This design was run with modified .lib files in place of the original ASAP7 PDK's. Gate delays, capacitances and power were changed (see the excerpt below), so these are not the results of the original ASAP7. The PDK's .lef, .gds and wire RC files are unchanged.

`config.mk`:
```
export PLATFORM = asap7
export DESIGN_NAME = qkt_b2r_converter
export DESIGN_NICKNAME = d
export VERILOG_FILES = /design/src/rtl/self_attention_pkg.sv /design/src/rtl/qkt_b2r_bank.sv /design/src/rtl/qkt_b2r_converter.sv
export SDC_FILE = /design/constraint.sdc
export NUM_CORES = 1
export LEC_CHECK = 0
export BUFFER_PORTS_ARGS = -buffer_cell BUFx2_ASAP7_75t_R
export CAP_MARGIN = 5
export CORE_MARGIN = 0.5
export CORE_UTILIZATION = 45
export CORNER = WC
export DETAILED_ROUTE_END_ITERATION = 7
export SLEW_MARGIN = 10
export SYNTH_ARGS = -nofsm -noshare
export SYNTH_HDL_FRONTEND = slang
export SYNTH_SLANG_ARGS = --single-unit
export WC_NLDM_LIB_FILES = /design/modified/asap7sc7p5t_AO_RVT_SS_nldm_211120.lib /design/modified/asap7sc7p5t_INVBUF_RVT_SS_nldm_220122.lib /design/modified/asap7sc7p5t_OA_RVT_SS_nldm_211120.lib /design/modified/asap7sc7p5t_SIMPLE_RVT_SS_nldm_211120.lib /design/modified/asap7sc7p5t_SEQ_RVT_SS_nldm_220123.lib
```
`constraint.sdc`:
```
# times in ps, capacitances in fF
create_clock -name clk -period 1060 [get_ports clk]
set_input_delay 53 -clock clk [delete_from_list [all_inputs] [get_ports clk]]
set_output_delay 53 -clock clk [all_outputs]
set_load 5 [all_outputs]
```
`src/rtl/self_attention_pkg.sv`:
```
// Shared geometry for the self-attention head: element width, core tile edge and b2r slab shape.
// The b2r converter takes its defaults from here; b2r_row_t is one softmax tile (one slab row).
package self_attention_pkg;
   localparam int SA_WIDTH_OUT       = 16;
   localparam int SA_BLOCK_SIZE      = 2;
   localparam int NUM_CORES_H_B2R    = 4;
   localparam int NUM_CORES_V_B2R    = 2;
   localparam int ROW_B2R_CONVERTER  = NUM_CORES_V_B2R * SA_BLOCK_SIZE;
   localparam int COL_B2R_CONVERTER  = NUM_CORES_H_B2R * SA_BLOCK_SIZE;
   localparam int TILE_SIZE_SOFTMAX  = COL_B2R_CONVERTER;

   typedef logic [COL_B2R_CONVERTER*SA_WIDTH_OUT-1:0] b2r_row_t;
endpackage

```
`src/rtl/qkt_b2r_bank.sv`:
```
// One ROW x COL slab register bank: writes a whole tile at grid position (wr_h, wr_v) per cycle.
// Read is a combinational row mux; no flow control of its own, the top gates wr_en.
module qkt_b2r_bank #(
   parameter int WIDTH       = 16,
   parameter int BLOCK_SIZE  = 2,
   parameter int NUM_CORES_H = 4,
   parameter int NUM_CORES_V = 2,
   localparam int ROW = NUM_CORES_V * BLOCK_SIZE,
   localparam int COL = NUM_CORES_H * BLOCK_SIZE,
   localparam int H_W = (NUM_CORES_H > 1) ? $clog2(NUM_CORES_H) : 1,
   localparam int V_W = (NUM_CORES_V > 1) ? $clog2(NUM_CORES_V) : 1,
   localparam int R_W = (ROW > 1) ? $clog2(ROW) : 1
) (
   input  logic                                 clk,
   input  logic                                 rst_n,
   input  logic                                 wr_en,
   input  logic [H_W-1:0]                       wr_h,
   input  logic [V_W-1:0]                       wr_v,
   input  logic [BLOCK_SIZE*BLOCK_SIZE*WIDTH-1:0] wr_tile,
   input  logic [R_W-1:0]                       rd_idx,
   output logic [COL*WIDTH-1:0]                 rd_row
);
   localparam int SEG = BLOCK_SIZE * WIDTH;

   logic [COL*WIDTH-1:0] rows [ROW];

   for (genvar ri = 0; ri < ROW; ri++) begin : g_row
      // Slab row ri receives row (ri % BLOCK_SIZE) of tiles sitting in tile-row (ri / BLOCK_SIZE).
      localparam int TR = ri % BLOCK_SIZE;
      localparam int TV = ri / BLOCK_SIZE;
      logic [COL*WIDTH-1:0] row_q;

      always_ff @(posedge clk or negedge rst_n) begin
         if (!rst_n) begin
            row_q <= '0;
         end else if (wr_en && wr_v == V_W'(TV)) begin
            for (int h = 0; h < NUM_CORES_H; h++) begin
               if (wr_h == H_W'(h))
                  row_q[h*SEG +: SEG] <= wr_tile[TR*SEG +: SEG];
            end
         end
      end

      assign rows[ri] = row_q;
   end

   assign rd_row = rows[rd_idx];
endmodule

```
`src/rtl/qkt_b2r_converter.sv`:
```
// Reassembles QK^T core tiles into a ping-pong slab and streams it out one row per beat.
// Row valid the cycle after the final tile; in_ready low only while both banks are full.
module qkt_b2r_converter
   import self_attention_pkg::*;
#(
   parameter int WIDTH       = SA_WIDTH_OUT,
   parameter int BLOCK_SIZE  = SA_BLOCK_SIZE,
   parameter int NUM_CORES_H = NUM_CORES_H_B2R,
   parameter int NUM_CORES_V = NUM_CORES_V_B2R,
   localparam int ROW = NUM_CORES_V * BLOCK_SIZE,
   localparam int COL = NUM_CORES_H * BLOCK_SIZE,
   localparam int H_W = (NUM_CORES_H > 1) ? $clog2(NUM_CORES_H) : 1,
   localparam int V_W = (NUM_CORES_V > 1) ? $clog2(NUM_CORES_V) : 1,
   localparam int R_W = (ROW > 1) ? $clog2(ROW) : 1
) (
   input  logic                                   clk,
   input  logic                                   rst_n,
   input  logic                                   flush,
   input  logic                                   in_valid,
   output logic                                   in_ready,
   input  logic [BLOCK_SIZE*BLOCK_SIZE*WIDTH-1:0] in_tile,
   output logic                                   out_valid,
   input  logic                                   out_ready,
   output logic [COL*WIDTH-1:0]                   out_row,
   output logic [R_W-1:0]                         out_row_idx,
   output logic                                   out_last
);
   logic           wr_bank, rd_bank;
   logic [1:0]     full;
   logic [H_W-1:0] h_cnt;
   logic [V_W-1:0] v_cnt;
   logic [R_W-1:0] row_cnt;
   logic           in_acc, out_acc, tile_last, row_last;
   logic [COL*WIDTH-1:0] bank_row [2];

   assign in_ready    = !full[wr_bank];
   assign out_valid   = full[rd_bank];
   assign in_acc      = in_valid && in_ready && !flush;
   assign out_acc     = out_valid && out_ready;
   assign tile_last   = (h_cnt == H_W'(NUM_CORES_H-1)) && (v_cnt == V_W'(NUM_CORES_V-1));
   assign row_last    = (row_cnt == R_W'(ROW-1));
   assign out_row     = bank_row[rd_bank];
   assign out_row_idx = row_cnt;
   assign out_last    = out_valid && row_last;

   // Set and clear never hit the same bank: set needs it empty, clear needs it full.
   always_ff @(posedge clk or negedge rst_n) begin
      if (!rst_n) begin
         wr_bank <= 1'b0;
         rd_bank <= 1'b0;
         full    <= '0;
         h_cnt   <= '0;
         v_cnt   <= '0;
         row_cnt <= '0;
      end else if (flush) begin
         wr_bank <= 1'b0;
         rd_bank <= 1'b0;
         full    <= '0;
         h_cnt   <= '0;
         v_cnt   <= '0;
         row_cnt <= '0;
      end else begin
         if (in_acc) begin
            if (h_cnt == H_W'(NUM_CORES_H-1)) begin
               h_cnt <= '0;
               v_cnt <= tile_last ? '0 : v_cnt + V_W'(1);
            end else begin
               h_cnt <= h_cnt + H_W'(1);
            end
            if (tile_last) begin
               full[wr_bank] <= 1'b1;
               wr_bank       <= !wr_bank;
            end
         end
         if (out_acc) begin
            if (row_last) begin
               row_cnt       <= '0;
               full[rd_bank] <= 1'b0;
               rd_bank       <= !rd_bank;
            end else begin
               row_cnt <= row_cnt + R_W'(1);
            end
         end
      end
   end

   for (genvar b = 0; b < 2; b++) begin : g_bank
      qkt_b2r_bank #(
         .WIDTH       (WIDTH),
         .BLOCK_SIZE  (BLOCK_SIZE),
         .NUM_CORES_H (NUM_CORES_H),
         .NUM_CORES_V (NUM_CORES_V)
      ) u_bank (
         .clk     (clk),
         .rst_n   (rst_n),
         .wr_en   (in_acc && (wr_bank == 1'(b))),
         .wr_h    (h_cnt),
         .wr_v    (v_cnt),
         .wr_tile (in_tile),
         .rd_idx  (row_cnt),
         .rd_row  (bank_row[b])
      );
   end
endmodule
```
`asap7_excerpts/config.mk`:
```
# From asap7/config.mk (excerpt)
# A value set with ?= is a default, which the design's own settings replace.
export DONT_USE_CELLS          = *x1p*_ASAP7* *xp*_ASAP7*
export DONT_USE_CELLS          += SDF* ICG*
export MIN_ROUTING_LAYER       ?= M2
export MIN_CLK_ROUTING_LAYER   ?= M4
export MAX_ROUTING_LAYER       ?= M7
```
`asap7_excerpts/tech.lef`:
```
# From asap7/lef/asap7_tech_1x_201209.lef (excerpt)
LAYER M1
  TYPE ROUTING ;
  DIRECTION VERTICAL ;
  PITCH 0.036 ;
  WIDTH 0.018 ;
END M1
LAYER M2
  TYPE ROUTING ;
  DIRECTION HORIZONTAL ;
  WIDTH 0.018 ;
  PITCH 0.045 0.036 ;
END M2
LAYER M3
  TYPE ROUTING ;
  DIRECTION VERTICAL ;
  PITCH 0.036 ;
  WIDTH 0.018 ;
END M3
LAYER M4
  TYPE ROUTING ;
  DIRECTION HORIZONTAL ;
  PITCH 0.048 ;
  WIDTH 0.024 ;
END M4
LAYER M5
  TYPE ROUTING ;
  DIRECTION VERTICAL ;
  PITCH 0.048 ;
  WIDTH 0.024 ;
END M5
LAYER M6
  TYPE ROUTING ;
  DIRECTION HORIZONTAL ;
  PITCH 0.064 ;
  WIDTH 0.032 ;
END M6
LAYER M7
  TYPE ROUTING ;
  DIRECTION VERTICAL ;
  PITCH 0.064 ;
  WIDTH 0.032 ;
  TYPE ROUTING ;
  DIRECTION VERTICAL ;
END M7
# From asap7/lef/asap7sc7p5t_28_R_1x_220121a.lef (excerpt)
SITE asap7sc7p5t
  CLASS CORE ;
  SIZE 0.054 BY 0.270 ;
END asap7sc7p5t
```
`asap7_excerpts/setRC.tcl`:
```
# From asap7/setRC.tcl (excerpt)
# Resistance in kohm and capacitance in fF, per um of wire. Final timing uses extracted values instead.
set_layer_rc -layer M2 -resistance 4.62311E-02 -capacitance 1.84542E-01
set_layer_rc -layer M3 -resistance 3.63251E-02 -capacitance 1.53955E-01
set_layer_rc -layer M4 -resistance 2.03083E-02 -capacitance 1.89434E-01
set_layer_rc -layer M5 -resistance 1.93005E-02 -capacitance 1.71593E-01
set_layer_rc -layer M6 -resistance 1.18619E-02 -capacitance 1.76146E-01
set_layer_rc -layer M7 -resistance 1.25311E-02 -capacitance 1.47030E-01
set_wire_rc -signal -resistance 3.23151E-02 -capacitance 1.73323E-01
set_wire_rc -clock -resistance 5.13971E-02 -capacitance 1.44549E-01
```
`asap7_excerpts/modified/cells.lib`:
```
/* modified .lib (not the original values) */
/* An excerpt, not the whole library; the values are the modified ones that the flow read. It holds,
   for a selection of cell families, the type with the most total area after synthesis of run 1.
   Some cells of the worst setup path after layout of run 1 are included. Some of that path's arcs
   have their delay table, with only the index points near the path's slews and loads. Where several
   tables fit an arc's edges, the slowest sets its delay; tables that set no delay on this path are
   left out. Further tables are examples, with their first few index points only. All files have the
   units and conditions of the first. Other cells, attributes and tables are omitted. */
/* /design/modified/asap7sc7p5t_AO_RVT_SS_nldm_211120.lib (modified) */
library (asap7sc7p5t_AO_RVT_SS_nldm_211120) {
  delay_model : table_lookup;
  capacitive_load_unit (1,ff);
  leakage_power_unit : "1pW";
  time_unit : "1ps";
  voltage_unit : "1V";
  nom_voltage : 0.63;
  lu_table_template (delay_template_7x7_x1) {
    variable_1 : input_net_transition;
    variable_2 : total_output_net_capacitance;
  }
  power_lut_template (power_template_7x7_x1) {
    variable_1 : input_transition_time;
    variable_2 : total_output_net_capacitance;
  }
  cell (AO21x1_ASAP7_75t_R) {
    area : 0.08748;
    leakage_power () {
      value : 941.386;
    }
    pin (Y) {
      direction : output;
      function : "(A1 * A2) + (B)";
      timing () {
        related_pin : "A1";
        timing_sense : positive_unate;
        timing_type : combinational;
        cell_rise (delay_template_7x7_x1) {
          index_1 ("5, 10");
          index_2 ("0.72, 1.44, 2.88");
          values ( \
            "48.3249, 58.6081, 77.5538", \
            "50.7978, 61.0871, 80.0301" \
          );
        }
      }
      internal_power () {
        related_pin : "B";
        when : "(!A1 * !A2)";
        rise_power (power_template_7x7_x1) {
          index_1 ("5, 10, 20");
          index_2 ("0.72, 1.44");
          values ( \
            "0.0767877, 0.0793067", \
            "0.0745634, 0.0771799", \
            "0.0704738, 0.0727889" \
          );
        }
      }
    }
    pin (A1) {
      direction : input;
      capacitance : 0.601972;
    }
    pin (A2) {
      direction : input;
      capacitance : 0.618055;
    }
    pin (B) {
      direction : input;
      capacitance : 0.619095;
    }
  }
}
/* /design/modified/asap7sc7p5t_INVBUF_RVT_SS_nldm_220122.lib (modified) */
library (asap7sc7p5t_INVBUF_RVT_SS_nldm_211120) {
  lu_table_template (delay_template_7x7_x1) {
    variable_1 : input_net_transition;
    variable_2 : total_output_net_capacitance;
  }
  cell (BUFx2_ASAP7_75t_R) {
    area : 0.0729;
    leakage_power () {
      value : 1244.69;
    }
    pin (Y) {
      direction : output;
      function : "A";
    }
    pin (A) {
      direction : input;
      capacitance : 0.673645;
    }
  }
  cell (BUFx5_ASAP7_75t_R) {
    area : 0.11664;
    pin (Y) {
      direction : output;
      function : "A";
      timing () {
        related_pin : "A";
        timing_sense : positive_unate;
        timing_type : combinational;
        cell_fall (delay_template_7x7_x1) {
          index_1 ("20, 40");
          index_2 ("23.04, 46.08");
          values ( \
            "72.791, 99.5258", \
            "81.3488, 108.112" \
          );
        }
      }
    }
    pin (A) {
      direction : input;
      capacitance : 0.781394;
    }
  }
  cell (INVx1_ASAP7_75t_R) {
    area : 0.04374;
    leakage_power () {
      value : 297.006;
    }
    pin (Y) {
      direction : output;
      function : "!A";
    }
    pin (A) {
      direction : input;
      capacitance : 0.613492;
    }
  }
  cell (INVx2_ASAP7_75t_R) {
    area : 0.05832;
    pin (Y) {
      direction : output;
      function : "!A";
      timing () {
        related_pin : "A";
        timing_sense : negative_unate;
        timing_type : combinational;
        cell_fall (delay_template_7x7_x1) {
          index_1 ("40, 80, 160");
          index_2 ("1.44, 2.88, 5.76");
          values ( \
            "20.8465, 27.8558, 38.4423", \
            "28.1413, 38.1017, 52.8339", \
            "37.87, 51.5914, 72.3035" \
          );
        }
      }
    }
    pin (A) {
      direction : input;
      capacitance : 1.17592;
    }
  }
}
/* /design/modified/asap7sc7p5t_OA_RVT_SS_nldm_211120.lib (modified) */
library (asap7sc7p5t_OA_RVT_SS_nldm_211120) {
  lu_table_template (delay_template_7x7_x1) {
    variable_1 : input_net_transition;
    variable_2 : total_output_net_capacitance;
  }
  power_lut_template (power_template_7x7_x1) {
    variable_1 : input_transition_time;
    variable_2 : total_output_net_capacitance;
  }
  cell (OA211x2_ASAP7_75t_R) {
    area : 0.11664;
    leakage_power () {
      value : 1077.47;
    }
    pin (Y) {
      direction : output;
      function : "(A1 * B * C) + (A2 * B * C)";
      timing () {
        related_pin : "B";
        timing_sense : positive_unate;
        timing_type : combinational;
        when : "(A1 * A2 * C)";
        cell_fall (delay_template_7x7_x1) {
          index_1 ("80, 160");
          index_2 ("1.44, 2.88");
          values ( \
            "110.12, 118.475", \
            "145.652, 154.844" \
          );
        }
      }
      internal_power () {
        related_pin : "C";
        when : "(!A1 * A2 * B)";
        rise_power (power_template_7x7_x1) {
          index_1 ("5, 10, 20");
          index_2 ("1.44, 2.88");
          values ( \
            "0.14853, 0.152422", \
            "0.147832, 0.151735", \
            "0.146602, 0.150816" \
          );
        }
      }
    }
    pin (A1) {
      direction : input;
      capacitance : 0.538496;
    }
    pin (A2) {
      direction : input;
      capacitance : 0.57287;
    }
    pin (B) {
      direction : input;
      capacitance : 0.434281;
    }
    pin (C) {
      direction : input;
      capacitance : 0.446436;
    }
  }
}
/* /design/modified/asap7sc7p5t_SIMPLE_RVT_SS_nldm_211120.lib (modified) */
library (asap7sc7p5t_SIMPLE_RVT_SS_nldm_211120) {
  lu_table_template (delay_template_7x7_x1) {
    variable_1 : input_net_transition;
    variable_2 : total_output_net_capacitance;
  }
  cell (AND2x4_ASAP7_75t_R) {
    area : 0.1458;
    pin (Y) {
      direction : output;
      function : "(A * B)";
      timing () {
        related_pin : "B";
        timing_sense : positive_unate;
        timing_type : combinational;
        cell_fall (delay_template_7x7_x1) {
          index_1 ("40, 80");
          index_2 ("2.88, 5.76");
          values ( \
            "77.8057, 86.6692", \
            "99.1544, 108.816" \
          );
        }
      }
    }
    pin (A) {
      direction : input;
      capacitance : 1.29583;
    }
    pin (B) {
      direction : input;
      capacitance : 1.24423;
    }
  }
  cell (AND3x1_ASAP7_75t_R) {
    area : 0.08748;
    leakage_power () {
      value : 588.042;
    }
    pin (Y) {
      direction : output;
      function : "(A * B * C)";
    }
    pin (A) {
      direction : input;
      capacitance : 0.746188;
    }
    pin (B) {
      direction : input;
      capacitance : 0.695141;
    }
    pin (C) {
      direction : input;
      capacitance : 0.694066;
    }
  }
  cell (NAND2x1_ASAP7_75t_R) {
    area : 0.08748;
    leakage_power () {
      value : 530.348;
    }
    pin (Y) {
      direction : output;
      function : "(!A) + (!B)";
      timing () {
        related_pin : "A";
        timing_sense : negative_unate;
        timing_type : combinational;
        cell_rise (delay_template_7x7_x1) {
          index_1 ("5, 10, 20");
          index_2 ("0.72, 1.44, 2.88");
          values ( \
            "17.8135, 23.4619, 34.5208", \
            "19.7702, 25.4671, 36.5719", \
            "23.9802, 29.6425, 40.7476" \
          );
        }
      }
    }
    pin (A) {
      direction : input;
      capacitance : 0.878654;
    }
    pin (B) {
      direction : input;
      capacitance : 0.878222;
    }
  }
  cell (NOR2x1_ASAP7_75t_R) {
    area : 0.08748;
    leakage_power () {
      value : 662.74;
    }
    pin (Y) {
      direction : output;
      function : "(!A * !B)";
      timing () {
        related_pin : "A";
        timing_sense : negative_unate;
        timing_type : combinational;
        cell_rise (delay_template_7x7_x1) {
          index_1 ("5, 10, 20");
          index_2 ("0.72, 1.44");
          values ( \
            "16.4547, 21.9419", \
            "18.3806, 23.9085", \
            "21.7146, 27.2837" \
          );
        }
      }
    }
    pin (A) {
      direction : input;
      capacitance : 1.28808;
    }
    pin (B) {
      direction : input;
      capacitance : 1.30925;
    }
  }
  cell (OR3x1_ASAP7_75t_R) {
    area : 0.08748;
    leakage_power () {
      value : 456.661;
    }
    pin (Y) {
      direction : output;
      function : "(A) + (B) + (C)";
    }
    pin (A) {
      direction : input;
      capacitance : 0.543687;
    }
    pin (B) {
      direction : input;
      capacitance : 0.505794;
    }
    pin (C) {
      direction : input;
      capacitance : 0.50631;
    }
  }
  cell (OR4x1_ASAP7_75t_R) {
    area : 0.10206;
    pin (Y) {
      direction : output;
      function : "(A) + (B) + (C) + (D)";
      timing () {
        related_pin : "B";
        timing_sense : positive_unate;
        timing_type : combinational;
        cell_fall (delay_template_7x7_x1) {
          index_1 ("20, 40");
          index_2 ("2.88, 5.76");
          values ( \
            "139.505, 171.602", \
            "147.209, 179.348" \
          );
        }
      }
    }
    pin (A) {
      direction : input;
      capacitance : 0.548448;
    }
    pin (B) {
      direction : input;
      capacitance : 0.504781;
    }
    pin (C) {
      direction : input;
      capacitance : 0.500794;
    }
    pin (D) {
      direction : input;
      capacitance : 0.519697;
    }
  }
  cell (TIEHIx1_ASAP7_75t_R) {
    area : 0.04374;
    leakage_power () {
      value : 0.417552;
    }
    pin (H) {
      direction : output;
      function : "1";
    }
  }
  cell (XNOR2x2_ASAP7_75t_R) {
    area : 0.16038;
    leakage_power () {
      value : 2328.77;
    }
    pin (Y) {
      direction : output;
      function : "(A * B) + (!A * !B)";
      timing () {
        related_pin : "A";
        timing_sense : positive_unate;
        timing_type : combinational;
        when : "B";
        cell_rise (delay_template_7x7_x1) {
          index_1 ("5, 10, 20");
          index_2 ("1.44, 2.88");
          values ( \
            "58.6511, 69.4752", \
            "61.0852, 71.9131", \
            "65.8825, 76.6906" \
          );
        }
      }
    }
    pin (A) {
      direction : input;
      capacitance : 0.839038;
    }
    pin (B) {
      direction : input;
      capacitance : 0.798676;
    }
  }
}
/* /design/modified/asap7sc7p5t_SEQ_RVT_SS_nldm_220123.lib (modified) */
library (asap7sc7p5t_SEQ_RVT_SS_nldm_220123) {
  lu_table_template (delay_template_7x7) {
    variable_1 : input_net_transition;
    variable_2 : total_output_net_capacitance;
  }
  power_lut_template (passive_power_template_7x1) {
    variable_1 : input_transition_time;
  }
  cell (DFFASRHQNx1_ASAP7_75t_R) {
    area : 0.37908;
    leakage_power () {
      value : 2763.03;
    }
    pin (QN) {
      direction : output;
      function : "IQN";
      timing () {
        related_pin : "CLK";
        timing_sense : non_unate;
        timing_type : rising_edge;
        cell_rise (delay_template_7x7) {
          index_1 ("20, 40");
          index_2 ("0.72, 1.44, 2.88, 5.76");
          values ( \
            "126.315, 139.035, 160.064, 194.874", \
            "137.146, 149.833, 170.857, 205.68" \
          );
        }
      }
    }
    pin (CLK) {
      direction : input;
      capacitance : 0.429642;
      internal_power () {
        when : "(!D * !RESETN * !SETN * !QN)";
        rise_power (passive_power_template_7x1) {
          index_1 ("5, 10, 20");
          values ( \
            "0.229249, 0.227552, 0.224862" \
          );
        }
      }
    }
    pin (D) {
      direction : input;
      capacitance : 0.522533;
    }
    pin (RESETN) {
      direction : input;
      capacitance : 0.696985;
    }
    pin (SETN) {
      direction : input;
      capacitance : 1.01615;
    }
    ff (IQN,IQNN) {
      clear : "!SETN";
      clocked_on : "CLK";
      next_state : "!D";
      preset : "!RESETN";
    }
  }
}
```
Results with the modified .lib:
# Yosys cells after proc, flatten, opt, wreduce, memory -nomap -nowiden
# Index checks and enable logic that the tools add are counted.
# word_totals
regBits,1033
in_bits,69
out_inout_bits,133
# classes
addsub,3
magnitude_cmp,6
eq_ne,4
mux,39
bitwise_logic,7
reduce_logical,42
# op_table
op,n
128-bit two-way mux,7
128-bit binary-select mux with 2-bit select,2
2-bit AND reduction,19
2-bit two-way mux,12
1-bit two-way mux,16
1-bit logical AND,13
2-bit nonzero test,5
2-bit == test (second input constant),3
2-bit by 1-bit adder with 2-bit output (second input constant),2
1-bit zero test,4
1-bit by 2-bit less-than comparator with 1-bit output (second input constant),2
3-bit >= comparator (second input constant),1
2-bit NOT with 3-bit output,1
2-bit bitwise AND,1
1-bit demux with 1-bit select,2
2-bit by 1-bit == test with 1-bit output (second input constant),1
1-bit >= comparator (second input constant),2
2-bit >= comparator (second input constant),1
2-bit zero test,1
1-bit NOT,2
1-bit NOT with 2-bit output,1
2-bit NOT,1
2-bit bitwise OR,1
1-bit adder (second input constant),1

# Depth between registers and ports, before layout
# Gate-level depths: netlist of run 1.
# logic_depth
ltp_word,12
ltp_mapped,8

# By module
# From an unflattened synthesis of run 1, not the netlist that was laid out.
# hier_totals
cells_unflattened,6233
hier_area_um2,835.405
# modules_own_cells
mod,instances,cells_each,area_per_inst_um2
qkt_b2r_bank,2,2945,401.621
qkt_b2r_converter,1,343,32.163

# Worst setup path before layout of run 1
# Ideal clock, no wire load.
# synth_path
path_type,flip-flop to output port
from,"reg row_cnt[1], in the netlist out_row_idx[1]"
to,out out_row[100]
t_arrival_ps,714.6
slack_ps,292.4
path_stages_with_launch,7
path_cell_list,DFFASRHQNx1 INVx2 AND2x2 BUFx2 BUFx2 OA211x2 OR4x1
# synth_via
elab_chain_cells,7
elab_cells_between_ends,10
classes_between,mux (9); bitwise (1)
# synth_lines
element,line,text
from (decl),qkt_b2r_converter.sv:32,logic [R_W-1:0] row_cnt;
from (signal assigned),qkt_b2r_converter.sv:81,row_cnt <= row_cnt + R_W'(1);
2-bit NOT with 3-bit output (implied by the code) *,qkt_b2r_bank.sv:47,assign rd_row = rows[rd_idx];
128-bit binary-select mux with 2-bit select,qkt_b2r_bank.sv:47,
128-bit two-way mux (implied by the code) (2 in a row),qkt_b2r_bank.sv:47,
128-bit two-way mux (implied by the code) * (3 in a row),qkt_b2r_converter.sv:42,assign out_row = bank_row[rd_bank];
to (decl),qkt_b2r_converter.sv:24,"output logic [COL*WIDTH-1:0] out_row,"
# Every way passes the cells marked *; elsewhere a longest branch is shown, timed or not. The select of a mux whose other input is x is not followed.

# Worst setup path after layout of run 1
# layout_path
from,"reg row_cnt[1], in the netlist out_row_idx[1]"
to,out out_row[78]
# Same word-level chain as after synthesis.

# Use of the excerpt's cells after synthesis of run 1
# synth_cells_by_type
cell_type,n,total_area_um2
DFFASRHQNx1,1033,391.590
OA211x2,513,59.836
AO21x1,676,59.136
NAND2x1,524,45.840
BUFx2,466,33.971
INVx1,764,33.417
NOR2x1,329,28.781
OR3x1,320,27.994
AND3x1,196,17.146
OR4x1,131,13.370
AND2x4,2,0.292
XNOR2x2,1,0.160
INVx2,2,0.117
TIEHIx1,1,0.044
other types (17),639,67.068
total,5597,778.762

# Cell delays on the worst setup path of the routed design of run 1
# Loads are pin plus wire capacitance. Wire resistance can move a delay away from a plain table lookup.
# layout_path_start
path_type,flip-flop to output port
launch_clk_at_ps,197.5
# layout_path_arcs
cell_type,pins,edge_in_out,wire_delay_in_ps,in_slew_ps,output_load_fF,cell_delay_ps,out_arrival_ps
DFFASRHQNx1,CLK -> QN,rise -> rise,0.0,32.6,2.19,156.7,354.2
INVx2,A -> Y,rise -> fall,0.1,82.4,5.65,52.6,406.9
AND2x4,B -> Y,fall -> fall,0.5,58.4,3.73,90.2,497.7
BUFx5,A -> Y,fall -> fall,0.2,36.1,43.80,90.1,588.0
OA211x2,B -> Y,fall -> fall,20.8,144.1,0.68,133.8,742.6
OR4x1,B -> Y,fall -> fall,0.1,33.2,3.63,152.3,894.9
BUFx2,A -> Y,fall -> fall,1.6,102.6,5.22,77.5,974.0
# layout_path_end
t_arrival_ps,974.6
required_time_ps,1007.0
slack_ps,32.4

Results with the modified .lib:
==> flow_summary.toml, run 1 <==
[run_status]
status = "complete, no violations"

[critical_path]
crit_start = "out_row_idx[1]"
critPathMaxStageDelay_ps = 157
reg2reg_from = "v_cnt"
crit_path_top_delay_cell = "DFFASRHQNx1"
critPathKind = "reg -> out"
worstPathRequired_ps = 1007
rrSetupSlack_ps = 92
reg2regPathDepth = 7
worst_setup_path_end_kind = "output port"
worst_setup_path_start_kind = "flip-flop"
cp_max_fo = 46
timing.rr.end = "g_bank[1].u_bank.g_row[2].row_q[40]"
worstPathArrival_ps = 975
cp.depth = 6
endpoint = "out_row[78]"
crit_family = "simple AND/OR/NAND/NOR gates"
cp_num_buf_inv = 3
worstPathCellList = "INVx2 > AND2x4 > BUFx5 > OA211x2 > OR4x1 > BUFx2"

[final_layout]
fin_area_um2 = 853
syn2layout_area_growth_pct = 9.57
mostFrequentLayoutCells = "1033 x DFFASRHQNx1, 1033 x TIEHIx1, 772 x INVx1, 676 x AO21x1, 524 x NAND2x1"
utilization_pct = 49.7
nets = 6670
drive_gt1_share_pct = 22.2
n_fill_cell = 9166
diodes = 0

[global_route]
grt_max_degree = 116
grt_pass1_wl_um = 28400
grt_pass1_vias = 48000
grt.total_usage_pct = 12.3
grt-ovfl-total = 0

[logic_synthesis]
async_reset_ff_share_pct = 100
seq_area_frac_synth_pct = 50.3
synth_area_per_cell_um2 = 0.139
syn_area_um2 = 779
syn_inst = 5597
ys_seq_elements = 1033
synthFlopType = "DFFASRHQNx1"
synth_warnings = 1
synth_cell_type_count = 31

[timing]
final.setup.tns_ps = 0
hold_violations = 0
skew_ps = 21.5
setup_violations = 0
whs_ps = 12.2
slew_viol_final = 0
max_freq_ghz = 0.973
period_minus_slack_ps = 1028
slew_headroom_pct = 2.79
fin_crit_sh_pct = 96.9
worst_pin_slew_ps = 311
setup_ws_ps = 32.4

[floorplan]
dieWidth_um = 42.6
row_count = 153
start_util_pct = 45.4
pin_count = 202
fp.dieH_um = 42.6
core_area_um2 = 1720
die_area_um2 = 1810

[clock_network]
cts_tree = "built"
clock-sinks = 1033
clkLatencyLatePin_ps = 199
cts_made_buffers = 49
cts_max_level = 2
cts_root_buffer = "BUFx8"
clkTransAtPathRegs_ps = 33
clock_path_buffers = 3

[detailed_routing]
drtIter0Drc = 1551
vias = 56200
via_per_inst = 8.00
wl_um = 19100
drc = 0
ant_nets = 0
wl_per_cell_um = 2.72
drt_first_pass_iters = 4

[power]
ir_drop_uv = 1470
power-per-cell-area_nw_per_um2 = 2330
power_leakage_nw = 4780

[place]
dp_slack_ps = 155
port_buffers = 201
place_congestion = 0.547
placed_cell_area_um2 = 824
dp_hpwl_um = 11000

[hold_path]
hold_path.class = "in -> reg"
min_delay_path_depth = 3

[flow_run]
cap_viol_max_count = 0
-- layer usage --
layer | global-route usage, % | wire [µm]
M7 | 0 | 0
M6 | 0 | 0
M5 | 1.02 | 204
M4 | 1.96 | 2110
M3 | 23.7 | 8790
M2 | 34.3 | 7950
-- final cells by class --
class	instances	area, µm²	area share (%)
Multi-Input combinational cell	3269	314	36.7
Inverter	767	33.7	3.94
Clock inverter	21	1.85	0.217
Sequential cell	1033	392	45.9
Tap cell	383	11.2	1.31
Clock buffer	65	17.1	2.00
Timing Repair Buffer	448	39.2	4.60
Tie cell	1033	45.2	5.30
-- power by group --
part	leakage, nW	switching, W	internal (W)
sequential	1660	0.0000741	0.000860
clock	250	0.000322	0.000288
combinational	2860	0.000249	0.000194
-- what timing repair did --
| item | 4_1_cts | 5_1_grt |
|---|---|---|
| hold buffers | 129 | 0 |
| pin swaps | 0 | 6 |
| endpoints found under the setup margin | 123 | 40 |
| setup buffers | 3 | 3 |
| hold endpoints to repair | 765 | 0 |
-- cell usage after synthesis, types with 2 or more instances --
master / instances / area [µm²]
BUFx6f: 13 / 1.90
AND5x2: 2 / 0.583
AO21x1: 676 / 59.1
INVx2: 2 / 0.117
OAI21x1: 8 / 0.933
DFFASRHQNx1: 1033 / 392
AO21x2: 29 / 2.96
OR4x1: 131 / 13.4
AND3x1: 196 / 17.1
AOI21x1: 136 / 15.9
BUFx4f: 13 / 1.52
BUFx2: 466 / 34.0
AND4x1: 5 / 0.510
NAND2x1: 524 / 45.8
AND5x1: 3 / 0.350
OA21x2: 318 / 32.5
OA211x2: 513 / 59.8
AND2x2: 71 / 6.21
INVx1: 764 / 33.4
BUFx3: 35 / 3.06
OR3x1: 320 / 28.0
AND2x4: 2 / 0.292
NOR2x1: 329 / 28.8
-- metrics by stage --
step / cells / total power [W]
2_1_floorplan: 6629 / 0.00129
3_3_place_gp: 6796 / 0.00139
3_5_place_dp: 6796 / 0.00139
4_1_cts: 7014 / 0.00200
5_1_grt: 7019 / 0.00205
6_report: 7019 / 0.00199
-- registers in the layout, summed over array words and instances, names as in the netlist --
register                   count
g_bank.u_bank.g_row.row_q   1024
full                           2
h_cnt                          2
out_row_idx                    2
rd_bank                        1
v_cnt                          1
wr_bank                        1
-- cells by family after synthesis --
| family | count (synthesis) | synth area share [%] |
|---|---|---|
| other cells | 1 | 0.00562 |
| xor+xnor | 1 | 0.0206 |
| buf+inv | 1294 | 9.51 |
| flops | 1033 | 50.3 |
| compound gates | 1681 | 22.0 |
| simple gates | 1587 | 18.2 |
-- worst min-delay path by stage --
| stage | slack [ps] | to | from |
|---|---|---|---|
| finish | 12 | g_bank[0].u_bank.g_row[0].row_q[14] | in_tile[14] |
| global route | 0.9 | g_bank[0].u_bank.g_row[0].row_q[14] | in_tile[14] |
| CTS | 0.2 | g_bank[1].u_bank.g_row[2].row_q[120] | in_tile[24] |
| detailed placement | 64 | g_bank[0].u_bank.g_row[2].row_q[92] | rst_n |
| global placement | 66 | g_bank[0].u_bank.g_row[2].row_q[92] | rst_n |
| floorplan | 9 | full[0] | rst_n |
-- worst register-to-register path: stages, from the launching register on --
cell	delay [ps]
DFFASRHQNx1	209
OR5x1	223
BUFx6f	94
BUFx3	121
BUFx10	61
BUFx10	74
OR3x1	114
OA21x2	49
(Power assumes the default switching activity.)
==> run 2, diff against run 1 <==
Settings changed: SYNTH_HIERARCHICAL set to 1, SYNTH_MINIMUM_KEEP_SIZE set to 0.
Results with the modified .lib:
==> flow_summary.toml, run 2 <==
[run_status]
status = "finished, violations left"
violations = "max-slew violations, negative setup slack"

[clock_network]
clock_path_buffers = 3
clkTransAtPathRegs_ps = 33
cts_root_buffer = "BUFx16f"
cts_tree = "built"
clkLatencyLatePin_ps = 170
cts_max_level = 2
cts_made_buffers = 49
clock-sinks = 1033

[logic_synthesis]
synthTopCellsByArea = "DFFASRHQNx1 47%, AO21x1 14%, AND4x1 6.3%"
syn_inst = 6233
synthFlopType = "DFFASRHQNx1"
synth_fa_ha_area_share_pct = 0
ys_seq_elements = 1033
yosysTopAreaCell = "DFFASRHQNx1"
ys_top_cells_by_count = "1343 x AO21x1, 1033 x DFFASRHQNx1, 911 x INVx1"
synth_cell_type_count = 29
synth_comb_area_leader = "compound AO/OA/AOI/OAI gates"
synth-compound-area-share_pct = 21.8
synth_xor_area_share_pct = 0.0192
synthMostInstantiatedCell = "AO21x1"
syn_area_um2 = 835
synth_area_per_cell_um2 = 0.134
async_reset_ff_share_pct = 100
synth_top_area_share_pct = 46.9
synth_warnings = 34
yosys.area_share.simple_pct = 19.8
seq_area_frac_synth_pct = 46.9

[critical_path]
worst_setup_path_end_kind = "output port"
cpMostUsedCell = "AO21x1"
reg2regPathDepth = 6
timing.rr.end = "g_bank[0].u_bank/g_row[0].row_q[26]"
cp_max_fo = 27
cp_num_buf_inv = 4
worstPathRequired_ps = 1007
crit_path_top_delay_cell = "DFFASRHQNx1"
reg2reg_from = "full[0]"
rrSetupSlack_ps = 26
critPathMaxStageDelay_ps = 181
crit_start = "out_row_idx[1]"
worst_setup_path_start_kind = "flip-flop"
worstPathCellList = "INVx4 > BUFx16f > BUFx10 > NOR2x1 > AO21x1 > AO21x1 > AND2x2 > AO21x1 > BUFx2"
cp.depth = 9
crit_family = "buffers and inverters"
critPathKind = "reg -> out"
worstPathArrival_ps = 1018
endpoint = "out_row[81]"

[global_route]
grt-ovfl-total = 0
grt_max_degree = 164
grt.total_usage_pct = 14.9
grt_pass1_vias = 55500
grt_pass1_wl_um = 35600

[place]
placed_cell_area_um2 = 874
port_buffers = 201
place_congestion = 0.571
dp_hpwl_um = 14200

[floorplan]
die_area_um2 = 1940
pin_count = 202
core_area_um2 = 1850
dieWidth_um = 44.1
fp.dieH_um = 44.1
start_util_pct = 45.2
row_count = 159

[final_layout]
layout_commonest_cell = "AO21x1"
drive_gt1_share_pct = 18.2
top_register = "g_bank.u_bank/g_row.row_q"
regArea_um2 = 392
mostFrequentLayoutCells = "1294 x AO21x1, 1033 x DFFASRHQNx1, 1033 x TIEHIx1, 913 x INVx1, 512 x AND4x1"
utilization_pct = 49.6
diodes = 0
n_fill_cell = 9551
largest_reg_flops = 1024
nets = 7175
multi_input_area_um2 = 348
syn2layout_area_growth_pct = 9.75
fin_area_um2 = 917

[timing]
rsz0062_at_grt = "true"
slew_headroom_pct = -38.7
period_minus_slack_ps = 1071
max_freq_ghz = 0.934
setup_ws_ps = -10.9
slew_viol_final = 157
final.setup.tns_ps = -38.5
setup_violations = 8
skew_ps = 22.9
fin_crit_sh_pct = 101
worst_pin_slew_ps = 444
hold_violations = 0

[detailed_routing]
drt_first_pass_iters = 4
via_per_inst = 8.72
drc = 0
wl_um = 25400
wl_per_cell_um = 3.37
vias = 65800
ant_nets = 0
drtIter0Drc = 1935

[power]
power_leakage_nw = 6090
p_seq_share_pct = 38.1
combPwrFrac_pct = 24.1
power-per-cell-area_nw_per_um2 = 2160
swShare_pct = 32.8
clock_power_share_pct = 37.8
p_int_w = 0.00133
switching_power_w = 0.000651
ir_drop_uv = 1720

[flow_run]
cap_viol_max_count = 0

[hold_path]
hold_path.class = "in -> reg"
min_from = "out_ready"
==> run 2: changes by cell type after synthesis, moves of 133 or more <==
cell     delta
AND4x1    +508
AND5x1    +254
AO21x1    +667
AO21x2    +232
AOI21x1   -133
BUFx3     +167
INVx1     +147
NAND2x1   -199
OA211x2   -255
OA21x2    -250
OR3x1     -313
==> run 2: cell type report <==
| cell class | instances | share of cell area [%] |
|---|---|---|
| tie cells | 1033 | 4.93 |
| multi-input cells | 3645 | 37.9 |
| well taps | 398 | 1.27 |
| clock buffers | 67 | 2.54 |
| flip-flops and latches | 1033 | 42.7 |
| repair buffers | 426 | 5.91 |
| clock inverters | 24 | 0.226 |
| inverters | 918 | 4.49 |
==> run 2: power by group through the flow <==
| stage | registers [W] | logic, W | clock network (W) |
|---|---|---|---|
| 2_1_floorplan | 0.000771 | 0.000340 | 0 |
| 3_3_place_gp | 0.000774 | 0.000460 | 0 |
| 3_5_place_dp | 0.000774 | 0.000461 | 0 |
| 4_1_cts | 0.000757 | 0.000465 | 0.000750 |
| 5_1_grt | 0.000760 | 0.000495 | 0.000776 |
| 6_report | 0.000757 | 0.000478 | 0.000750 |
==> run 2: how the worst min path moves through the flow <==
stage	endpoint	slack, ps	cells after the start
2_1_floorplan	full[0]	9	0
3_3_place_gp	g_bank[0].u_bank/g_row[3].row_q[117]	74	1
3_5_place_dp	g_bank[0].u_bank/g_row[1].row_q[117]	74	1
4_1_cts	rd_bank	0.2	4
5_1_grt	full[0]	5	4
6_report	full[0]	15	4
==> run 2: worst reg2reg max path: stages, from the launching register on <==
cell and delay (ps):
DFFASRHQNx1 178, AND2x4 101, AND3x2 152, BUFx10 132, BUFx2 190, AND4x1 149
AO21x1 65
==> run 2: repair_timing <==
action	in CTS	in global routing
hold buffers	16	0
endpoints found under the setup margin	125	127
setup buffers	2	21
cloned	5	19
hold endpoints to repair	206	0
pin swaps	0	1
==> run 2: per-stage QoR <==
step,hold WS (ps),instances,total power (W),setup WS (ps)
floorplan,8.93,7263,0.00111,184
global placement,73.9,7390,0.00123,75.3
detailed placement,74.0,7390,0.00123,64.4
CTS,0.244,7504,0.00197,-36.9
global route,4.81,7544,0.00203,-45.6
finish,15.3,7544,0.00198,-10.9
==> run 2: kinds of logic after synthesis <==
| kind of cell | Yosys count |
|---|---|
| xor+xnor | 1 |
| buf+inv | 1552 |
| simple gates | 1709 |
| compound gates | 1935 |
| other cells | 3 |
| flops | 1033 |
==> run 2: metal layers <==
layer	track usage [%]	wire (µm)
M3	31.2	12700
M5	1.28	332
M2	35.9	8790
M7	0	0
M6	0.238	48
M4	4.25	3550
==> run 3, diff against run 2 <==
Settings changed: CAP_MARGIN 5 to 20, SETUP_SLACK_MARGIN set to 20.0.
Results with the modified .lib:
==> flow_summary.toml, run 3 (synthesized netlist as in run 2, its figures left out) <==
[run_status]
status = "finished, violations left"
violations = "max-slew violations"

[detailed_routing]
ant_nets = 0
wl_um = 25700
drtIter0Drc = 1914
via_per_inst = 8.73
drt_first_pass_iters = 5
drc = 0
vias = 66100
wl_per_cell_um = 3.40

[final_layout]
largest_reg_flops = 1024
diodes = 0
nets = 7196
syn2layout_area_growth_pct = 10.4
top_register = "g_bank.u_bank/g_row.row_q"
layout_commonest_cell = "AO21x1"
final_cells = 7565
drive_gt1_share_pct = 18.9
mostFrequentLayoutCells = "1287 x AO21x1, 1033 x DFFASRHQNx1, 1033 x TIEHIx1, 913 x INVx1, 512 x AND4x1"

[power]
p_seq_share_pct = 38.1
power_leakage_nw = 6220
combPwrFrac_pct = 24.2
ir_drop_uv = 1650
power-per-cell-area_nw_per_um2 = 2160
p_int_w = 0.00133
switching_power_w = 0.000653
clock_power_share_pct = 37.7
swShare_pct = 32.8

[critical_path]
reg2reg_from = "wr_bank"
cp_max_fo = 90
critPathKind = "reg -> out"
rrSetupSlack_ps = 39
endpoint = "out_row[124]"
timing.rr.end = "g_bank[1].u_bank/g_row[1].row_q[22]"
worst_setup_path_end_kind = "output port"
reg2regPathDepth = 6
worstPathRequired_ps = 1007
crit_start = "out_row_idx[0]"
worst_setup_path_start_kind = "flip-flop"
worstPathArrival_ps = 1003

[floorplan]
dieWidth_um = 44.1
core_area_um2 = 1850
start_util_pct = 45.2
die_area_um2 = 1940
pin_count = 202
row_count = 159
fp.dieH_um = 44.1

[timing]
setup_violations = 0
max_freq_ghz = 0.947
whs_ps = 15.1
rsz0062_at_grt = "true"
fin_crit_sh_pct = 99.6
setup_ws_ps = 3.94
hold_violations = 0
skew_ps = 22.4
worst_pin_slew_ps = 335
slew_viol_final = 55
slew_headroom_pct = -4.72
period_minus_slack_ps = 1056

[clock_network]
clock_path_buffers = 3
cts_made_buffers = 49
clkTransAtPathRegs_ps = 33
cts_max_level = 2
clkLatencyLatePin_ps = 170
cts_tree = "built"
clock-sinks = 1033
cts_root_buffer = "BUFx16f"

[place]
port_buffers = 201
place_congestion = 0.571
dp_slack_ps = 64.4
dp_hpwl_um = 14200
place_inst = 7390

[global_route]
grt_pass1_wl_um = 36100
grt-ovfl-total = 0
grt_pass1_vias = 55900
grt.total_usage_pct = 15.1
grt_max_degree = 164

[hold_path]
hold_path.class = "in -> reg"

[flow_run]
cap_viol_max_count = 0
[run 3: cell type report]
class	instances	area, µm²
clock buffer	67	23.3
clock inverter	24	2.07
fill	9564	925
inverter	918	41.0
multi-input combinational	3645	349
sequential	1033	392
tap	398	11.6
tie	1033	45.2
timing repair buffer	447	58.0
[run 3: stage by stage]
| step | power, W | instance area [µm²] | setup TNS (ps) | util (%) |
|---|---|---|---|---|
| 2_1_floorplan | 0.00111 | 880 | 0 | - |
| 3_3_place_gp | 0.00123 | 874 | 0 | 47.3 |
| 3_5_place_dp | 0.00123 | 874 | 0 | 47.3 |
| 4_1_cts | 0.00198 | 915 | 0 | 49.5 |
| 5_1_grt | 0.00204 | 922 | -546 | 49.9 |
| 6_report | 0.00199 | 922 | 0 | 49.9 |
[run 3: worst max-delay path, cell delays in order (launching register included)]
cell	delay, ps
DFFASRHQNx1	169
INVx4	51
BUFx10	89
OA211x2	158
AO21x1	77
AND2x2	71
AO21x2	105
BUFx3	60
[run 3: timing repair]
action,in CTS,in global routing
pin swaps,1,10
endpoints found under the setup margin,128,145
hold buffers,16,0
gates cloned,25,16
endpoints found under the hold margin,206,0
setup buffers,12,16
[run 3: worst min path at each step]
stage,start,endpoint,slack [ps],cells after the start
after CTS,out_ready,rd_bank,0.2,4
after global routing,out_ready,full[0],5,4
after detailed placement,rst_n,g_bank[0].u_bank/g_row[1].row_q[117],74,1
final,out_ready,full[0],15,4
after global placement,rst_n,g_bank[0].u_bank/g_row[3].row_q[117],74,1
after floorplan,rst_n,full[0],9,0
[run 3: routing by layer]
layer  vias up  track usage, %  routed length (µm)
M1       22100               -                   -
M2       38000            36.3                8780
M5          16            1.62                 433
M4         360            4.50                3710
M6           2           0.381                  67
M3        5570            31.5               12700
M7           -               0                   0
[run 3: power groups by stage]
stage	sequential [W]	combinational, W	clock (W)
global route	0.000761	0.000500	0.000776
global placement	0.000774	0.000460	0
detailed placement	0.000774	0.000461	0
floorplan	0.000771	0.000340	0
finish	0.000758	0.000482	0.000751
CTS	0.000757	0.000471	0.000750
